===== config.mk =====
export PLATFORM = ihp-sg13g2
export DESIGN_NAME = mem_port_arbiter_flat
export DESIGN_NICKNAME = d
export VERILOG_FILES = /design/src/rtl/mem_port_arbiter_if.sv /design/src/rtl/mem_port_arbiter.sv /design/src/flat_wrapper.sv
export SDC_FILE = /design/constraint.sdc
export NUM_CORES = 1
export LEC_CHECK = 0
export ABC_AREA = 0
export BUFFER_PORTS_ARGS = -buffer_cell sg13g2_buf_1
export CORE_MARGIN = 25
export CORE_UTILIZATION = 33
export DETAILED_ROUTE_END_ITERATION = 10
export PLACE_DENSITY = 0.8
export SKIP_LAST_GASP = 1
export SLEW_MARGIN = 20
export SYNTH_ARGS = -nofsm -noshare
export SYNTH_HDL_FRONTEND = slang
export SYNTH_SLANG_ARGS = --single-unit

===== constraint.sdc =====
create_clock -name clk -period 1.4 [get_ports clk]
set_input_delay 0.07 -clock clk [delete_from_list [all_inputs] [get_ports clk]]
set_output_delay 0.07 -clock clk [all_outputs]
set_load 0.01 [all_outputs]

===== src/rtl/mem_port_arbiter_if.sv =====
// Bundle of requester, memory and status signals shared by the
// core/debug memory port arbiter and whatever drives it.
interface mem_port_arbiter_if #(
  parameter int ADDR_W = 32,
  parameter int DATA_W = 32
);
  // core requester
  logic              core_req;
  logic              core_we;
  logic [ADDR_W-1:0] core_addr;
  logic [DATA_W-1:0] core_wdata;
  logic              core_gnt;
  logic              core_rvalid;
  logic [DATA_W-1:0] core_rdata;
  // debug / loader requester
  logic              dbg_req;
  logic              dbg_we;
  logic [ADDR_W-1:0] dbg_addr;
  logic [DATA_W-1:0] dbg_wdata;
  logic              dbg_gnt;
  logic              dbg_rvalid;
  logic [DATA_W-1:0] dbg_rdata;
  // shared synchronous memory
  logic              mem_re;
  logic              mem_we;
  logic [ADDR_W-1:0] mem_addr;
  logic [DATA_W-1:0] mem_wdata;
  logic [DATA_W-1:0] mem_rdata;
  // status
  logic              dbg_starved;

  // Arbiter side: takes requests and memory read data, drives the rest.
  modport slave (
    input  core_req, core_we, core_addr, core_wdata,
    input  dbg_req, dbg_we, dbg_addr, dbg_wdata,
    input  mem_rdata,
    output core_gnt, core_rvalid, core_rdata,
    output dbg_gnt, dbg_rvalid, dbg_rdata,
    output mem_re, mem_we, mem_addr, mem_wdata,
    output dbg_starved
  );

  // Environment side: requesters plus the memory's read data.
  modport master (
    output core_req, core_we, core_addr, core_wdata,
    output dbg_req, dbg_we, dbg_addr, dbg_wdata,
    output mem_rdata,
    input  core_gnt, core_rvalid, core_rdata,
    input  dbg_gnt, dbg_rvalid, dbg_rdata,
    input  mem_re, mem_we, mem_addr, mem_wdata,
    input  dbg_starved
  );
endinterface


===== src/rtl/mem_port_arbiter.sv =====
// Two-requester arbiter (core, debug) in front of one synchronous data
// memory. Core has priority; a debug requester that has lost MAX_WAIT
// cycles in a row overrides it. Read data is steered back one cycle later
// by a registered return tag, so a new grant can issue every cycle.
module mem_port_arbiter #(
  parameter int ADDR_W   = 32,
  parameter int DATA_W   = 32,
  parameter int MAX_WAIT = 4
) (
  input  logic               clk,
  input  logic               reset,
  mem_port_arbiter_if.slave  bus
);

  localparam logic [3:0] MAX_WAIT_C = 4'(MAX_WAIT);

  logic [3:0] wait_cnt_q, wait_cnt_d;
  logic       tag_valid_q, tag_valid_d;
  logic       tag_owner_q, tag_owner_d;   // 1 = debug owns the return
  logic       starved;
  logic       core_win, dbg_win;

  assign starved = (wait_cnt_q == MAX_WAIT_C);

  // Grant decision for this cycle; nothing is granted while reset is high.
  always_comb begin
    core_win = 1'b0;
    dbg_win  = 1'b0;
    if (!reset) begin
      if (bus.core_req && bus.dbg_req) begin
        if (starved) dbg_win  = 1'b1;
        else         core_win = 1'b1;
      end else if (bus.core_req) begin
        core_win = 1'b1;
      end else if (bus.dbg_req) begin
        dbg_win = 1'b1;
      end
    end
  end

  // Route the winner onto the memory bus; idle bus is all zeros.
  always_comb begin
    bus.mem_re    = 1'b0;
    bus.mem_we    = 1'b0;
    bus.mem_addr  = '0;
    bus.mem_wdata = '0;
    if (core_win) begin
      bus.mem_re    = ~bus.core_we;
      bus.mem_we    = bus.core_we;
      bus.mem_addr  = bus.core_addr;
      bus.mem_wdata = bus.core_wdata;
    end else if (dbg_win) begin
      bus.mem_re    = ~bus.dbg_we;
      bus.mem_we    = bus.dbg_we;
      bus.mem_addr  = bus.dbg_addr;
      bus.mem_wdata = bus.dbg_wdata;
    end
  end

  // Next-state for the starvation counter and the read return tag.
  always_comb begin
    wait_cnt_d = 4'd0;
    if (bus.dbg_req && !dbg_win) begin
      wait_cnt_d = (wait_cnt_q < MAX_WAIT_C) ? wait_cnt_q + 4'd1 : wait_cnt_q;
    end
    tag_valid_d = (core_win && !bus.core_we) || (dbg_win && !bus.dbg_we);
    tag_owner_d = dbg_win;
  end

  // State registers; reset drops the counter and any in-flight read.
  always_ff @(posedge clk) begin
    if (reset) begin
      wait_cnt_q  <= 4'd0;
      tag_valid_q <= 1'b0;
      tag_owner_q <= 1'b0;
    end else begin
      wait_cnt_q  <= wait_cnt_d;
      tag_valid_q <= tag_valid_d;
      tag_owner_q <= tag_owner_d;
    end
  end

  assign bus.core_gnt    = core_win;
  assign bus.dbg_gnt     = dbg_win;
  assign bus.dbg_starved = starved;

  // Read data goes only to the tag owner; the other port sees zeros.
  assign bus.core_rvalid = tag_valid_q & ~tag_owner_q;
  assign bus.dbg_rvalid  = tag_valid_q & tag_owner_q;
  assign bus.core_rdata  = bus.core_rvalid ? bus.mem_rdata : '0;
  assign bus.dbg_rdata   = bus.dbg_rvalid  ? bus.mem_rdata : '0;

endmodule

===== src/flat_wrapper.sv =====
// flat-port wrapper written by rule: the top's interface ports become plain ports
module mem_port_arbiter_flat 
#(
  parameter int ADDR_W   = 32,
  parameter int DATA_W   = 32,
  parameter int MAX_WAIT = 4
)
  (clk, reset, bus_core_req, bus_core_we, bus_core_addr, bus_core_wdata, bus_dbg_req, bus_dbg_we, bus_dbg_addr, bus_dbg_wdata, bus_mem_rdata, bus_core_gnt, bus_core_rvalid, bus_core_rdata, bus_dbg_gnt, bus_dbg_rvalid, bus_dbg_rdata, bus_mem_re, bus_mem_we, bus_mem_addr, bus_mem_wdata, bus_dbg_starved);
  mem_port_arbiter_if #(.ADDR_W(ADDR_W), .DATA_W(DATA_W)) bus_i ();
  input  logic clk;
  input  logic reset;
  input wire logic [$bits(bus_i.core_req)-1:0] bus_core_req;
  input wire logic [$bits(bus_i.core_we)-1:0] bus_core_we;
  input wire logic [$bits(bus_i.core_addr)-1:0] bus_core_addr;
  input wire logic [$bits(bus_i.core_wdata)-1:0] bus_core_wdata;
  input wire logic [$bits(bus_i.dbg_req)-1:0] bus_dbg_req;
  input wire logic [$bits(bus_i.dbg_we)-1:0] bus_dbg_we;
  input wire logic [$bits(bus_i.dbg_addr)-1:0] bus_dbg_addr;
  input wire logic [$bits(bus_i.dbg_wdata)-1:0] bus_dbg_wdata;
  input wire logic [$bits(bus_i.mem_rdata)-1:0] bus_mem_rdata;
  output wire logic [$bits(bus_i.core_gnt)-1:0] bus_core_gnt;
  output wire logic [$bits(bus_i.core_rvalid)-1:0] bus_core_rvalid;
  output wire logic [$bits(bus_i.core_rdata)-1:0] bus_core_rdata;
  output wire logic [$bits(bus_i.dbg_gnt)-1:0] bus_dbg_gnt;
  output wire logic [$bits(bus_i.dbg_rvalid)-1:0] bus_dbg_rvalid;
  output wire logic [$bits(bus_i.dbg_rdata)-1:0] bus_dbg_rdata;
  output wire logic [$bits(bus_i.mem_re)-1:0] bus_mem_re;
  output wire logic [$bits(bus_i.mem_we)-1:0] bus_mem_we;
  output wire logic [$bits(bus_i.mem_addr)-1:0] bus_mem_addr;
  output wire logic [$bits(bus_i.mem_wdata)-1:0] bus_mem_wdata;
  output wire logic [$bits(bus_i.dbg_starved)-1:0] bus_dbg_starved;
  assign bus_i.core_req = bus_core_req;
  assign bus_i.core_we = bus_core_we;
  assign bus_i.core_addr = bus_core_addr;
  assign bus_i.core_wdata = bus_core_wdata;
  assign bus_i.dbg_req = bus_dbg_req;
  assign bus_i.dbg_we = bus_dbg_we;
  assign bus_i.dbg_addr = bus_dbg_addr;
  assign bus_i.dbg_wdata = bus_dbg_wdata;
  assign bus_i.mem_rdata = bus_mem_rdata;
  assign bus_core_gnt = bus_i.core_gnt;
  assign bus_core_rvalid = bus_i.core_rvalid;
  assign bus_core_rdata = bus_i.core_rdata;
  assign bus_dbg_gnt = bus_i.dbg_gnt;
  assign bus_dbg_rvalid = bus_i.dbg_rvalid;
  assign bus_dbg_rdata = bus_i.dbg_rdata;
  assign bus_mem_re = bus_i.mem_re;
  assign bus_mem_we = bus_i.mem_we;
  assign bus_mem_addr = bus_i.mem_addr;
  assign bus_mem_wdata = bus_i.mem_wdata;
  assign bus_dbg_starved = bus_i.dbg_starved;
  mem_port_arbiter #(.ADDR_W(ADDR_W), .DATA_W(DATA_W), .MAX_WAIT(MAX_WAIT)) u_core (.clk(clk), .reset(reset), .bus(bus_i));
endmodule

Word level (Yosys, flattened, before mapping)
Cells that the tools add are included.
Widths: inputs -> output; s select.
{"block": "classes", "add_sub_neg": 1, "multipliers": 0, "div": 0, "order_cmp": 1, "n_eq_ne": 1, "shifts": 0, "mux": 19, "bitwise_logic": 6, "n_reduce_logical": 9}
{"cell": "$mux 32", "n": 6}
{"cell": "$mux 1", "n": 13}
{"cell": "$add 4x1->4 const B", "n": 1}
{"cell": "$eq 4x3->1 const B", "n": 1}
{"cell": "$logic_and 1x1->1", "n": 4}
{"cell": "$lt 4x3->1 const B", "n": 1}
{"cell": "$not 1->1", "n": 4}
{"cell": "$logic_not 1->1", "n": 3}
{"cell": "$and 1x1->1", "n": 2}
{"cell": "$reduce_or 2->1", "n": 1}
{"cell": "$logic_or 1x1->1", "n": 1}
{"block": "totals", "register_bits": 6, "latch_bits": 0, "ram_bits": 0, "mem_bits_ro": 0, "input_bits": 166, "wordCells": 40, "mem_count": 0}

Depth between registers and ports, before layout
Gate-level depths: netlist of the first run.
{"block": "depth", "ltp_word": 8, "mapped_depth": 7, "ltp_nobuf": 4}

Least setup slack after synthesis of the first run
OpenSTA, ideal clock, no wires.
{"block": "synth_timing", "kind": "reg-to-output", "start": "reg u_core.wait_cnt_q[1]", "end": "out bus_mem_wdata[13]", "arrival_ns": 0.909, "setup_slack_ns": 0.421, "path_stages_with_launch": 8, "cell_sequence": "dfrbpq_1 or2_2 o21ai_1 buf_4 buf_16 buf_16 nand3_1 a21oi_1"}
{"block": "synth_between", "elab_chain_len": 6, "word_cells_on_any_way": 9, "classes_between": "eq/ne: 1; mux: 8"}
{"element": "start: declaration", "line": "mem_port_arbiter.sv:17", "text": "logic [3:0] wait_cnt_q, wait_cnt_d;"}
{"element": "start signal: assignment", "line": "mem_port_arbiter.sv:77", "text": "wait_cnt_q <= wait_cnt_d;"}
{"element": "$eq 4x3->1 *", "line": "mem_port_arbiter.sv:23", "text": "assign starved = (wait_cnt_q == MAX_WAIT_C);"}
{"element": "$mux 1", "line": "mem_port_arbiter.sv:31", "text": "if (starved) dbg_win = 1'b1;"}
{"element": "$mux 1", "line": "mem_port_arbiter.sv:30", "text": "if (bus.core_req && bus.dbg_req) begin"}
{"element": "$mux 1", "line": "mem_port_arbiter.sv:29", "text": "if (!reset) begin"}
{"element": "$mux 32", "line": "mem_port_arbiter.sv:52", "text": "end else if (dbg_win) begin"}
{"element": "$mux 32 *", "line": "mem_port_arbiter.sv:47", "text": "if (core_win) begin"}
{"element": "end: declaration", "line": "flat_wrapper.sv:30", "text": "output wire logic [$bits(bus_i.mem_wdata)-1:0] bus_mem_wdata;"}
Mark *: on every way between the ends. The rest lies on a longest branch, timed or not.

Worst setup path in the final report of the first run
{"block": "layout_timing", "start": "reg u_core.wait_cnt_q[3]", "end": "out bus_mem_addr[3]"}
{"block": "layout_between", "elab_chain_len": 6, "word_cells_on_any_way": 9, "classes_between": "eq/ne: 1; mux: 8"}
{"element": "$eq 4x3->1 *", "line": "mem_port_arbiter.sv:23"}
{"element": "$mux 1", "line": "mem_port_arbiter.sv:31"}
{"element": "$mux 1", "line": "mem_port_arbiter.sv:30"}
{"element": "$mux 1", "line": "mem_port_arbiter.sv:29"}
{"element": "$mux 32", "line": "mem_port_arbiter.sv:52"}
{"element": "$mux 32 *", "line": "mem_port_arbiter.sv:47"}
{"element": "end: declaration", "line": "flat_wrapper.sv:29", "text": "output wire logic [$bits(bus_i.mem_addr)-1:0] bus_mem_addr;"}
Marked as above.

==> summary.md, run 1 <==
• 1.33 ns — required time of the worst setup path
• 5640 µm² — cell area after placement
• nand3_1 — biggest area consumer among synthesized cells
• 666 — post-placement cell count
• 1.39 ns — min Tclk post-route
• 6 — clock sink total
• 27 — Cell Rows
• 0.661 — last weighted congestion value of the routability-driven placer
• 5.33 — via/cell ratio
• 0.189 ns — setup slack at placement
• 6 — post-synthesis register bit count
• 1 — H-tree levels
• 0.20 ns — Max stage delay on crit path
• 18.9 mm — total wirelength of the detailed-routed design
• 0.565 — part of the power in combinational logic
• 0 — maximum capacitance violations
• 0.340 — initial standard-cell utilization of the core
• 0.100 — global router's overall resource usage
• dfrbpq_1 — critical-path cell with the highest stage delay
• 0.145 — portion of total power attributed to the clock network
• 4 — sum of buffers and inverters on the critical path
• 0 — DRC viols
• 10.6 µm² — mean instance size in the synthesized netlist
• 5790 µm² — post-layout instance area
• 0.922 — relative slew slack
• in -> reg — class of the tightest hold or removal check
• buffers and inverters — CP delay by family, top
• 23,900 µm² — full die area
• 155 µm — die outline width
• 329 nW — leakage
• 0.03 ns — clock slew at reported path FFs
• 3,427 — via count of the first global-routing pass
• 5 — DR pass1 iterations
• 300 — Port Buffers
• 0.366 — switching share of power
• buf_1 — Worst path most repeated cell
• 0.00211 ns — largest clock skew in the final design
• 10,600 µm² — Core Area
• 342 — Post-Syn Instances
• 521 µW — Int Power
• 0.326 — top cell type's share of synthesized area
• 822 µW — Pwr Total
• 6 — worst-path maximum fanout
• 3 — CTS Buf Count
• nand3_1 33%, a21oi_1 17%, and2_1 17% — ranking of synthesized cells by area
• 0 — antenna violations before repair
• 0.194 ns — actual slew at the worst max-slew pin
• buf_4 — buffer type at the clock tree root
• 28.2 µm — post-detailed-route wirelength per cell
• 0.990 — crit share post-route
• 0 — setup-violating endpoint count in the final report
• 0 — Hold Fails Final Rpt
• or2_2 > o21ai_1 > buf_4 > buf_1 > buf_1 > nand3_1 > a21oi_1 > buf_2 — critical path, cell by cell
• 3,582 — Vias
• 155 µm — Vert. Die Dim
• 142 nW/µm² — PwrDens
• 672 — final non-filler cell total
• 281 — initial detailed-routing violation count
• 0 — well-tap cell count
• 3620 µm² — Mapped Area
• 0.0141 ns — post-route worst setup slack
• 0.290 — sequential group share of total power
• 0 ns — final-layout setup total negative slack
• 840 — Post-layout nets
• buf_1 — most common library cell in the layout ignoring fill and taps
• 301 — top-level port count
• 654 — total of fill cells in the finished design
• 2 — maximum clock insertion buffer count
• 23 — Synth cell types
• 26.4 mm — global-route wire length before repair
• 0 — Antenna Violating Nets Remaining
• bus_dbg_we — Worst Min Path Start
• finished, final reports clean — run status
• 0.0813 — fraction of the yosys area taken by sequential cells
• 2630 µm² — area occupied by multi-input gates
• 0.16 ns — clock network latency to the later pin of the worst-skew pair
• u_core.wait_cnt_q[3]$_SDFFE_PP0N_ — crit path launch
• 1.32 ns — endpoint arrival time on the critical path
• 0 — diodes inserted
• 0.0610 — ratio of cells with drive above 1 in the final layout
• 296 µm² — area taken by flip-flops and latches
• 0 — grt total ovfl
• 337 x buf_1, 130 x nand3_1, 67 x and2_1 — most frequent cells in the layout
• 3.12 mV — maximum VDD drop
• built — TritonCTS clock tree
• 0 — pins over their fanout limit
• reg -> out — classification of the worst setup path
• 1 — number of warnings reported in the yosys synthesis log
• 17.1 mm — post-detailed-placement half-perimeter wirelength
• 60.2% — area growth from synthesis to layout
• output pin — Setup crit end kind
• 722 MHz — max frequency
• 301 µW — Switch Pwr
• 0 — count of final max-slew check failures
• 9 — maximum number of pins on one net before global-route repair
• u_core.wait_cnt_q[3]$_SDFFE_PP0N_ — Critical R2R Launch
• flop — Worst Setup Start Kind
## power groups by stage
stage          combinational [mW]  clock, mW  sequential, mW
2_1_floorplan               0.246          0           0.240
3_3_place_gp                0.432          0           0.240
3_5_place_dp                0.448          0           0.240
4_1_cts                     0.449      0.123           0.238
5_1_grt                     0.516      0.132           0.239
6_report                    0.464      0.119           0.239
## worst register-to-register path, stage delays in order (launching register included)
cell,delay (ns)
dfrbpq_1,0.20
or2_2,0.15
o21ai_1,0.13
buf_4,0.16
buf_2,0.10
nand3b_1,0.10
a21oi_1,0.09
## final cells by class
| class | instances | share of cell area |
|---|---|---|
| inverters | 1 | 0.000940 |
| multi-input cells | 287 | 0.455 |
| tie cells | 6 | 0.00752 |
| clock buffers | 3 | 0.00752 |
| flip-flops and latches | 6 | 0.0511 |
| repair buffers | 369 | 0.478 |
## final timing paths
check	slack, ns	cells after the start	end
setup / recovery	0.01	8	bus_mem_addr[3]
hold / removal	0.15	3	u_core.tag_valid_q$_SDFF_PP0_
setup reg to reg	0.34	6	u_core.tag_valid_q$_SDFF_PP0_
hold reg to reg	0.32	1	u_core.wait_cnt_q[3]$_SDFFE_PP0N_
## cells in the mapped netlist
master and instances:
and2_1 67, or2_2 1, buf_4 4, nor2_1 6, dfrbpq_1 6, dlygate4sd2_1 1, buf_8 12, or3_1 1
o21ai_1 2, nand2_1 4, nor2b_1 2, buf_2 2, xnor2_1 1, inv_1 1, nand2b_2 1, a21oi_1 68
nand3b_1 2, tiehi 1, xor2_1 1, buf_16 3, buf_1 25, and3_1 1, nand3_1 130
## stage by stage
stage | hold WS, ns | utilization
floorplan | 0.211 | -
global placement | 0.295 | 0.530
detailed placement | 0.298 | 0.530
CTS | 0.150 | 0.534
global route | 0.175 | 0.545
finish | 0.155 | 0.545
## metal layers
| metal | up-vias | global-route usage | wire length, µm |
|---|---|---|---|
| Metal5 | - | 0 | 10 |
| Metal4 | 2 | 0.00114 | 524 |
| Metal3 | 107 | 0.156 | 8590 |
| Metal2 | 1628 | 0.254 | 9790 |
| Metal1 | 1845 | - | - |
## registers in the layout, indices dropped and copies added (netlist names)
name	cells
u_core.tag_owner_q	1
u_core.tag_valid_q	1
u_core.wait_cnt_q	4
## cell families (layout without fill, tap and decap cells)
family	Yosys count	in the layout	synth area share
AOI/OAI and AO/OA	70	70	0.176
xor gates and xnor gates	2	2	0.00803
buffers and inverters	48	373	0.193
DFF	6	6	0.0813
other	1	6	0.00201
and+or+nand+nor	215	215	0.540
## timing repair
item                       in CTS  in global routing
gates resized for setup         0                 32
hold endpoints to repair        0                  0
setup buffers                   0                  3
setup endpoints to repair       0                 60
hold buffers                    0                  0
No activity file was read; power rests on OpenSTA's default activity.
==> inputs of run 2 (changes only) <==
Clock period 1.4 ns to 1.75 ns, I/O delays scaled along.
==> summary.md, run 2 (synthesis gave the netlist of run 1 again) <==
• 0.453 ns — setup slack at placement, was 0.189 ns
• finished, final reports clean — run status, unchanged
• 5 — worst reg2reg path depth, was 6
• 0 — well-tap cell count, unchanged
• 0.154 — portion of total power attributed to the clock network, was 0.145
• 0.100 — global router's overall resource usage, about the same
• buf_1 — most common library cell in the layout ignoring fill and taps, unchanged
• 2 — maximum clock insertion buffer count, unchanged
• 683 MHz — max frequency
• buf_4 — buffer type at the clock tree root, unchanged
• 0.657 — last weighted congestion value of the routability-driven placer, was 0.661
• 0 — grt total ovfl, unchanged
• 3 — Hold Path Cell Cnt, unchanged
• 1 — H-tree levels, unchanged
• 115 nW/µm² — PwrDens, was 142 nW/µm²
• 10,600 µm² — Core Area, unchanged
• 0 — Hold Fails Final Rpt, unchanged
• 332 nW — leakage, was 329 nW
• 0.920 — relative slew slack, was 0.922
• 0.855 mV — maximum VDD drop, was 3.12 mV
• 0.374 — switching share of power, was 0.366
• 0 — maximum capacitance violations, unchanged
• 23,900 µm² — full die area, unchanged
• 9.75 mm — wl on Metal2, was 9.79 mm
• 237 — initial detailed-routing violation count, was 281
• 0 — antenna violations before repair, unchanged
• 2620 µm² — area occupied by multi-input gates, was 2630 µm²
• 0 — DRC viols, unchanged
• 1.66 ns — required time of the worst setup path, was 1.33 ns
• 56.1% — area growth from synthesis to layout, was 60.2%
• 0.199 ns — actual slew at the worst max-slew pin, was 0.194 ns
• 3,279 — via count of the first global-routing pass, was 3,427
• 522 µm — routed wl Metal4, was 524 µm
• dfrbpq_1 — critical-path cell with the highest stage delay, unchanged
• 0.836 — crit share post-route
• 0 — diodes inserted, unchanged
• 0.19 ns — Max stage delay on crit path, was 0.20 ns
• 834 — Post-layout nets, was 840
• 0 — number of buffers inserted by post-CTS setup repair, unchanged
• 155 µm — Vert. Die Dim, unchanged
• 1.46 ns — min Tclk post-route
• 3,549 — Vias, was 3,582
• 6 — clock sink total, unchanged
• 0.03 ns — clock slew at reported path FFs, about the same
• 5.33 — via/cell ratio, about the same
• 0 — count of final max-slew check failures, unchanged
• 0 ns — final-layout setup total negative slack, unchanged
• in -> reg — class of the tightest hold or removal check, unchanged
• 155 µm — die outline width, unchanged
• u_core.wait_cnt_q: 4 flops, u_core.tag_owner_q: 1 flops, u_core.tag_valid_q: 1 flops — registers with the most flip-flops, unchanged
• built — TritonCTS clock tree, unchanged
• 0.286 ns — post-route worst setup slack, was 0.0141 ns
• 243 µW — Switch Pwr, was 301 µW
• 0 — number of gates resized after CTS, unchanged
• 26.3 mm — global-route wire length before repair, was 26.4 mm
• 300 — Port Buffers, unchanged
• or2_2 > o21ai_1 > buf_2 > buf_2 > buf_1 > nand3_1 > a21oi_1 > buf_1 — critical path, cell by cell, was or2_2 > o21ai_1 > buf_4 > buf_1 > buf_1 > nand3_1 > a21oi_1 > buf_2
• 17.2 mm — post-detailed-placement half-perimeter wirelength, was 17.1 mm
• u_core.wait_cnt_q — register name with the most flops, unchanged
• 0.552 — part of the power in combinational logic, was 0.565
• Metal4 — uppermost layer routed, was Metal5
• 8 — worst-path maximum fanout, was 6
• 0 — pins over their fanout limit, unchanged
• flop — Worst Setup Start Kind, unchanged
• 0.340 — initial standard-cell utilization of the core, unchanged
• 0.0135 — ratio of cells with drive above 1 in the final layout, was 0.0610
• 294 µm² — area taken by flip-flops and latches, was 296 µm²
• 8.67 mm — DR WL Metal3, was 8.59 mm
• 678 — total of fill cells in the finished design, was 654
• 359 x buf_1, 130 x nand3_1, 68 x a21oi_1 — most frequent cells in the layout, was 337 x buf_1, 130 x nand3_1, 67 x and2_1
• 0 — setup-violating endpoint count in the final report, unchanged
• 4 — flip-flop count of the largest register after layout, unchanged
• 0.294 — sequential group share of total power, was 0.290
• 0.16 ns — clock network latency to the later pin of the worst-skew pair, about the same
• 1.38 ns — endpoint arrival time on the critical path, was 1.32 ns
• reg -> out — classification of the worst setup path, unchanged
• 18.9 mm — total wirelength of the detailed-routed design, about the same
• no — RSZ-0062 raised after global routing
• 0 — Antenna Violating Nets Remaining, unchanged
• 301 — top-level port count, unchanged
• 9 — maximum number of pins on one net before global-route repair, unchanged
• 4 — DR pass1 iterations, was 5
• 27 — Cell Rows, unchanged
• 405 µW — Int Power, was 521 µW
• 0.00161 ns — largest clock skew in the final design, was 0.00211 ns
• 0 — hold buffers post-CTS, unchanged
• 28.4 µm — post-detailed-route wirelength per cell, was 28.2 µm
• 3 — CTS Buf Count, unchanged
• output pin — Setup crit end kind, unchanged
run 2: cell types whose count changed in the layout (fill, tap and decap cells not counted), sizes merged:
cell / delta
buf: -6
run 2: cell type report:
cell class / count / share of cell area
clock buffers: 3 / 0.00771
inverters: 1 / 0.000964
repair buffers: 363 / 0.468
multi-input cells: 287 / 0.464
tie cells: 6 / 0.00771
flip-flops and latches: 6 / 0.0521
run 2: metal layers:
| metal | vias to the layer above | global-route usage |
|---|---|---|
| Metal5 | - | 0 |
| Metal4 | 0 | 0.00210 |
| Metal3 | 109 | 0.156 |
| Metal2 | 1598 | 0.255 |
| Metal1 | 1842 | - |
run 2: power groups by stage:
stage | Combinational [mW] | Sequential, mW | Clock, mW
after floorplan | 0.197 | 0.192 | 0
after global placement | 0.344 | 0.192 | 0
after detailed placement | 0.357 | 0.192 | 0
after CTS | 0.358 | 0.190 | 0.102
after global routing | 0.397 | 0.191 | 0.110
final | 0.358 | 0.190 | 0.0999
run 2: critical path, delay by kind of cell, from the launching register on:
family,cells,cell delay (ns)
buffers and inverters,4,0.54
and+or+nand+nor,2,0.27
AOI/OAI and AO/OA,2,0.22
DFF,1,0.19
run 2: worst paths after layout:
path	end	start	slack, ns
setup reg to reg	u_core.tag_valid_q$_SDFF_PP0_	u_core.wait_cnt_q[1]$_SDFFE_PP0N_	0.72
setup / recovery	bus_mem_addr[21]	u_core.wait_cnt_q[1]$_SDFFE_PP0N_	0.29
hold reg to reg	u_core.wait_cnt_q[3]$_SDFFE_PP0N_	u_core.wait_cnt_q[3]$_SDFFE_PP0N_	0.32
hold / removal	u_core.tag_valid_q$_SDFF_PP0_	bus_core_we	0.15
run 2: metrics by stage:
step                      hold WS, ns   util  area (µm²)  power [mW]  std cells
after floorplan                 0.235      -        3650       0.389        347
after global placement          0.290  0.527        5600       0.536        663
after detailed placement        0.304  0.527        5600       0.549        663
after CTS                       0.149  0.531        5650       0.650        666
after global routing            0.165  0.531        5650       0.698        666
final                           0.152  0.531        5650       0.649        666
==> inputs of run 3 (changes only) <==
Settings changed: CORE_UTILIZATION 33 to 32, PLACE_DENSITY 0.8 to 0.81.
Clock period 1.75 ns to 1.25 ns, I/O delays scaled along.
==> summary.md, run 3 (synthesis gave the netlist of run 1 again) <==
• finished with violations — run status, was finished, final reports clean
• setup timing — violations in the final reports
• 0 — maximum capacitance violations, unchanged
• 2660 µm² — area occupied by multi-input gates, was 2620 µm²
• 0 — hold buffers post-CTS, unchanged
• 319 nW — leakage, was 332 nW
• u_core.wait_cnt_q — register name with the most flops, unchanged
• 0 — count of final max-slew check failures, unchanged
• u_core.wait_cnt_q: 4 flops, u_core.tag_owner_q: 1 flops, u_core.tag_valid_q: 1 flops — registers with the most flip-flops, unchanged
• 366 µW — Switch Pwr, was 243 µW
• 2 — maximum clock insertion buffer count, unchanged
• 27.9 mm — global-route wire length before repair, was 26.3 mm
• 0.721 — last weighted congestion value of the routability-driven placer, was 0.657
• 1.19 ns — required time of the worst setup path, was 1.66 ns
• 24,400 µm² — full die area, was 23,900 µm²
• buf_4 — critical-path cell with the highest stage delay, was dfrbpq_1
• 0 — pins over their fanout limit, unchanged
• 0.03 ns — clock slew at reported path FFs, about the same
• 0 — grt total ovfl, unchanged
• 0.602 — part of the power in combinational logic, was 0.552
• 29.8 µm — post-detailed-route wirelength per cell, was 28.4 µm
• 10,800 µm² — Core Area, was 10,600 µm²
• 0.19 ns — Max stage delay on crit path, about the same
• 3,660 — Vias, was 3,549
• 0 — antenna violations before repair, unchanged
• 1 — H-tree levels, unchanged
• 0.00151 — Global Route Metal4 Usage, was 0.00210
• 0.253 — fraction of Metal2 tracks used by global routing, was 0.255
• buf_4 — buffer type at the clock tree root, unchanged
• flop — Worst Setup Start Kind, unchanged
• reg -> out — classification of the worst setup path, unchanged
• 156 µm — die outline width, was 155 µm
• 0.000124 ns — largest clock skew in the final design, was 0.00161 ns
• 0 — diodes inserted, unchanged
• yes — RSZ-0062 raised after global routing, was no
• 5 — worst-path maximum fanout, was 8
• 0.142 ns — Hold WS, was 0.152 ns
• 63 — setup-violating endpoint count in the final report, was 0
• -2.09 ns — final-layout setup total negative slack, was 0 ns
• 634 — total of fill cells in the finished design, was 678
• buffers and inverters — CP delay by family, top, unchanged
• 300 — Port Buffers, unchanged
• 1.32 ns — min Tclk post-route
• 0 — well-tap cell count, unchanged
• 3 — CTS Buf Count, unchanged
• 6 — clock sink total, unchanged
• 160 nW/µm² — PwrDens, was 115 nW/µm²
• 282 x buf_1, 130 x nand3_1, 73 x buf_2 — most frequent cells in the layout, was 359 x buf_1, 130 x nand3_1, 68 x a21oi_1
• 0.357 — switching share of power, was 0.374
• 0.137 — portion of total power attributed to the clock network, was 0.154
• 4 — flip-flop count of the largest register after layout, unchanged
• 27 — Cell Rows, unchanged
• 852 — Post-layout nets, was 834
• 0.236 ns — actual slew at the worst max-slew pin, was 0.199 ns
• 0.175 — Metal3 Use GR, was 0.156
• -0.0715 ns — post-route worst setup slack, was 0.286 ns
• 4 — DR pass1 iterations, unchanged
• 0.336 — initial standard-cell utilization of the core, was 0.340
• 0 — Hold Fails Final Rpt, unchanged
• 0.261 — sequential group share of total power, was 0.294
• 657 µW — Int Power, was 405 µW
• 301 — top-level port count, unchanged
• 0.16 ns — clock network latency to the later pin of the worst-skew pair, about the same
• 77.0% — area growth from synthesis to layout, was 56.1%
• 0.170 — ratio of cells with drive above 1 in the final layout, was 0.0135
• Metal2 — most used routing layer, unchanged
• 3,496 — via count of the first global-routing pass, was 3,279
• 1.06 — crit share post-route
• 3 — sum of buffers and inverters on the critical path, was 4
• 757 MHz — max frequency
• or2_2 > o21ai_1 > buf_4 > buf_8 > nand3b_1 > a21oi_1 > buf_2 — critical path, cell by cell, was or2_2 > o21ai_1 > buf_2 > buf_2 > buf_1 > nand3_1 > a21oi_1 > buf_1
• 20.4 mm — total wirelength of the detailed-routed design, was 18.9 mm
• in -> reg — class of the tightest hold or removal check, unchanged
• 0 — Antenna Violating Nets Remaining, unchanged
• 156 µm — Vert. Die Dim, was 155 µm
• buf_1 — most common library cell in the layout ignoring fill and taps, unchanged
• 266 — initial detailed-routing violation count, was 237
• output pin — Setup crit end kind, unchanged
• built — TritonCTS clock tree, unchanged
• 299 µm² — area taken by flip-flops and latches, was 294 µm²
• 0.105 — global router's overall resource usage, was 0.100
• 9 — maximum number of pins on one net before global-route repair, unchanged
• 18.0 mm — post-detailed-placement half-perimeter wirelength, was 17.2 mm
• 2.42 mV — maximum VDD drop, was 0.855 mV
• 0.906 — relative slew slack, was 0.920
• 1.26 ns — endpoint arrival time on the critical path, was 1.38 ns
• 5.35 — via/cell ratio, was 5.33
• 0 — DRC viols, unchanged
==> run 3: changes by cell type in the layout (fill, tap and decap cells not counted) <==
cell / before / now
buf_8: 0 / 15
buf_2: 4 / 73
buf_1: 359 / 282
a21oi_1: 68 / 60
dfrbpq_2: 0 / 3
dfrbpq_1: 6 / 3
a21oi_2: 0 / 8
or3_1: 1 / 0
buf_16: 0 / 4
or3_2: 0 / 1
buf_4: 3 / 10
==> run 3: final timing paths <==
path | startpoint | to | slack (ns) | cells after the start
worst max-delay path | u_core.wait_cnt_q[3]$_SDFFE_PP0N_ | bus_mem_re | -0.07 | 7
worst min-delay path | bus_core_we | u_core.tag_valid_q$_SDFF_PP0_ | 0.14 | 3
worst max register to register | u_core.wait_cnt_q[3]$_SDFFE_PP0N_ | u_core.tag_valid_q$_SDFF_PP0_ | 0.07 | 7
worst min register to register | u_core.wait_cnt_q[0]$_SDFFE_PP0N_ | u_core.wait_cnt_q[2]$_SDFFE_PP0N_ | 0.33 | 2
==> run 3: stage by stage <==
step,util,cell area [µm²],setup WS (ns),std cells,power [mW]
floorplan,-,3650,0.278,347,0.544
global placement,0.539,5810,0.104,669,0.785
detailed placement,0.539,5810,0.0168,669,0.802
CTS,0.576,6200,-0.0517,682,0.994
global route,0.594,6400,-0.121,684,1.09
finish,0.594,6400,-0.0715,684,1.02
==> run 3: per-layer routing <==
metal   vias to the layer above  routed length, µm
Metal5                        -                  0
Metal4                        0                518
Metal3                      128              10100
Metal2                     1654               9720
Metal1                     1878                  -
==> run 3: tightest hold or removal path, stage by stage <==
cell,delay (ns)
buf_1,0.06
nand3b_1,0.09
a21oi_2,0.05
==> run 3: area by class of cell <==
class / count / share of cell area
flip-flops and latches: 6 / 0.0468
multi-input cells: 287 / 0.416
inverters: 1 / 0.000850
tie cells: 6 / 0.00680
repair buffers: 381 / 0.523
clock buffers: 3 / 0.00680
==> run 3: repair_timing <==
item,in CTS,in global routing
endpoints found under the setup margin,63,67
setup buffers,11,4
pin swaps,69,44
resized for setup,82,29
==> run 3: power by group through the flow <==
stage / clock (mW) / sequential [mW] / combinational (mW)
2_1_floorplan: 0 / 0.269 / 0.276
3_3_place_gp: 0 / 0.269 / 0.516
3_5_place_dp: 0 / 0.269 / 0.533
4_1_cts: 0.144 / 0.267 / 0.582
5_1_grt: 0.156 / 0.268 / 0.669
6_report: 0.140 / 0.268 / 0.616
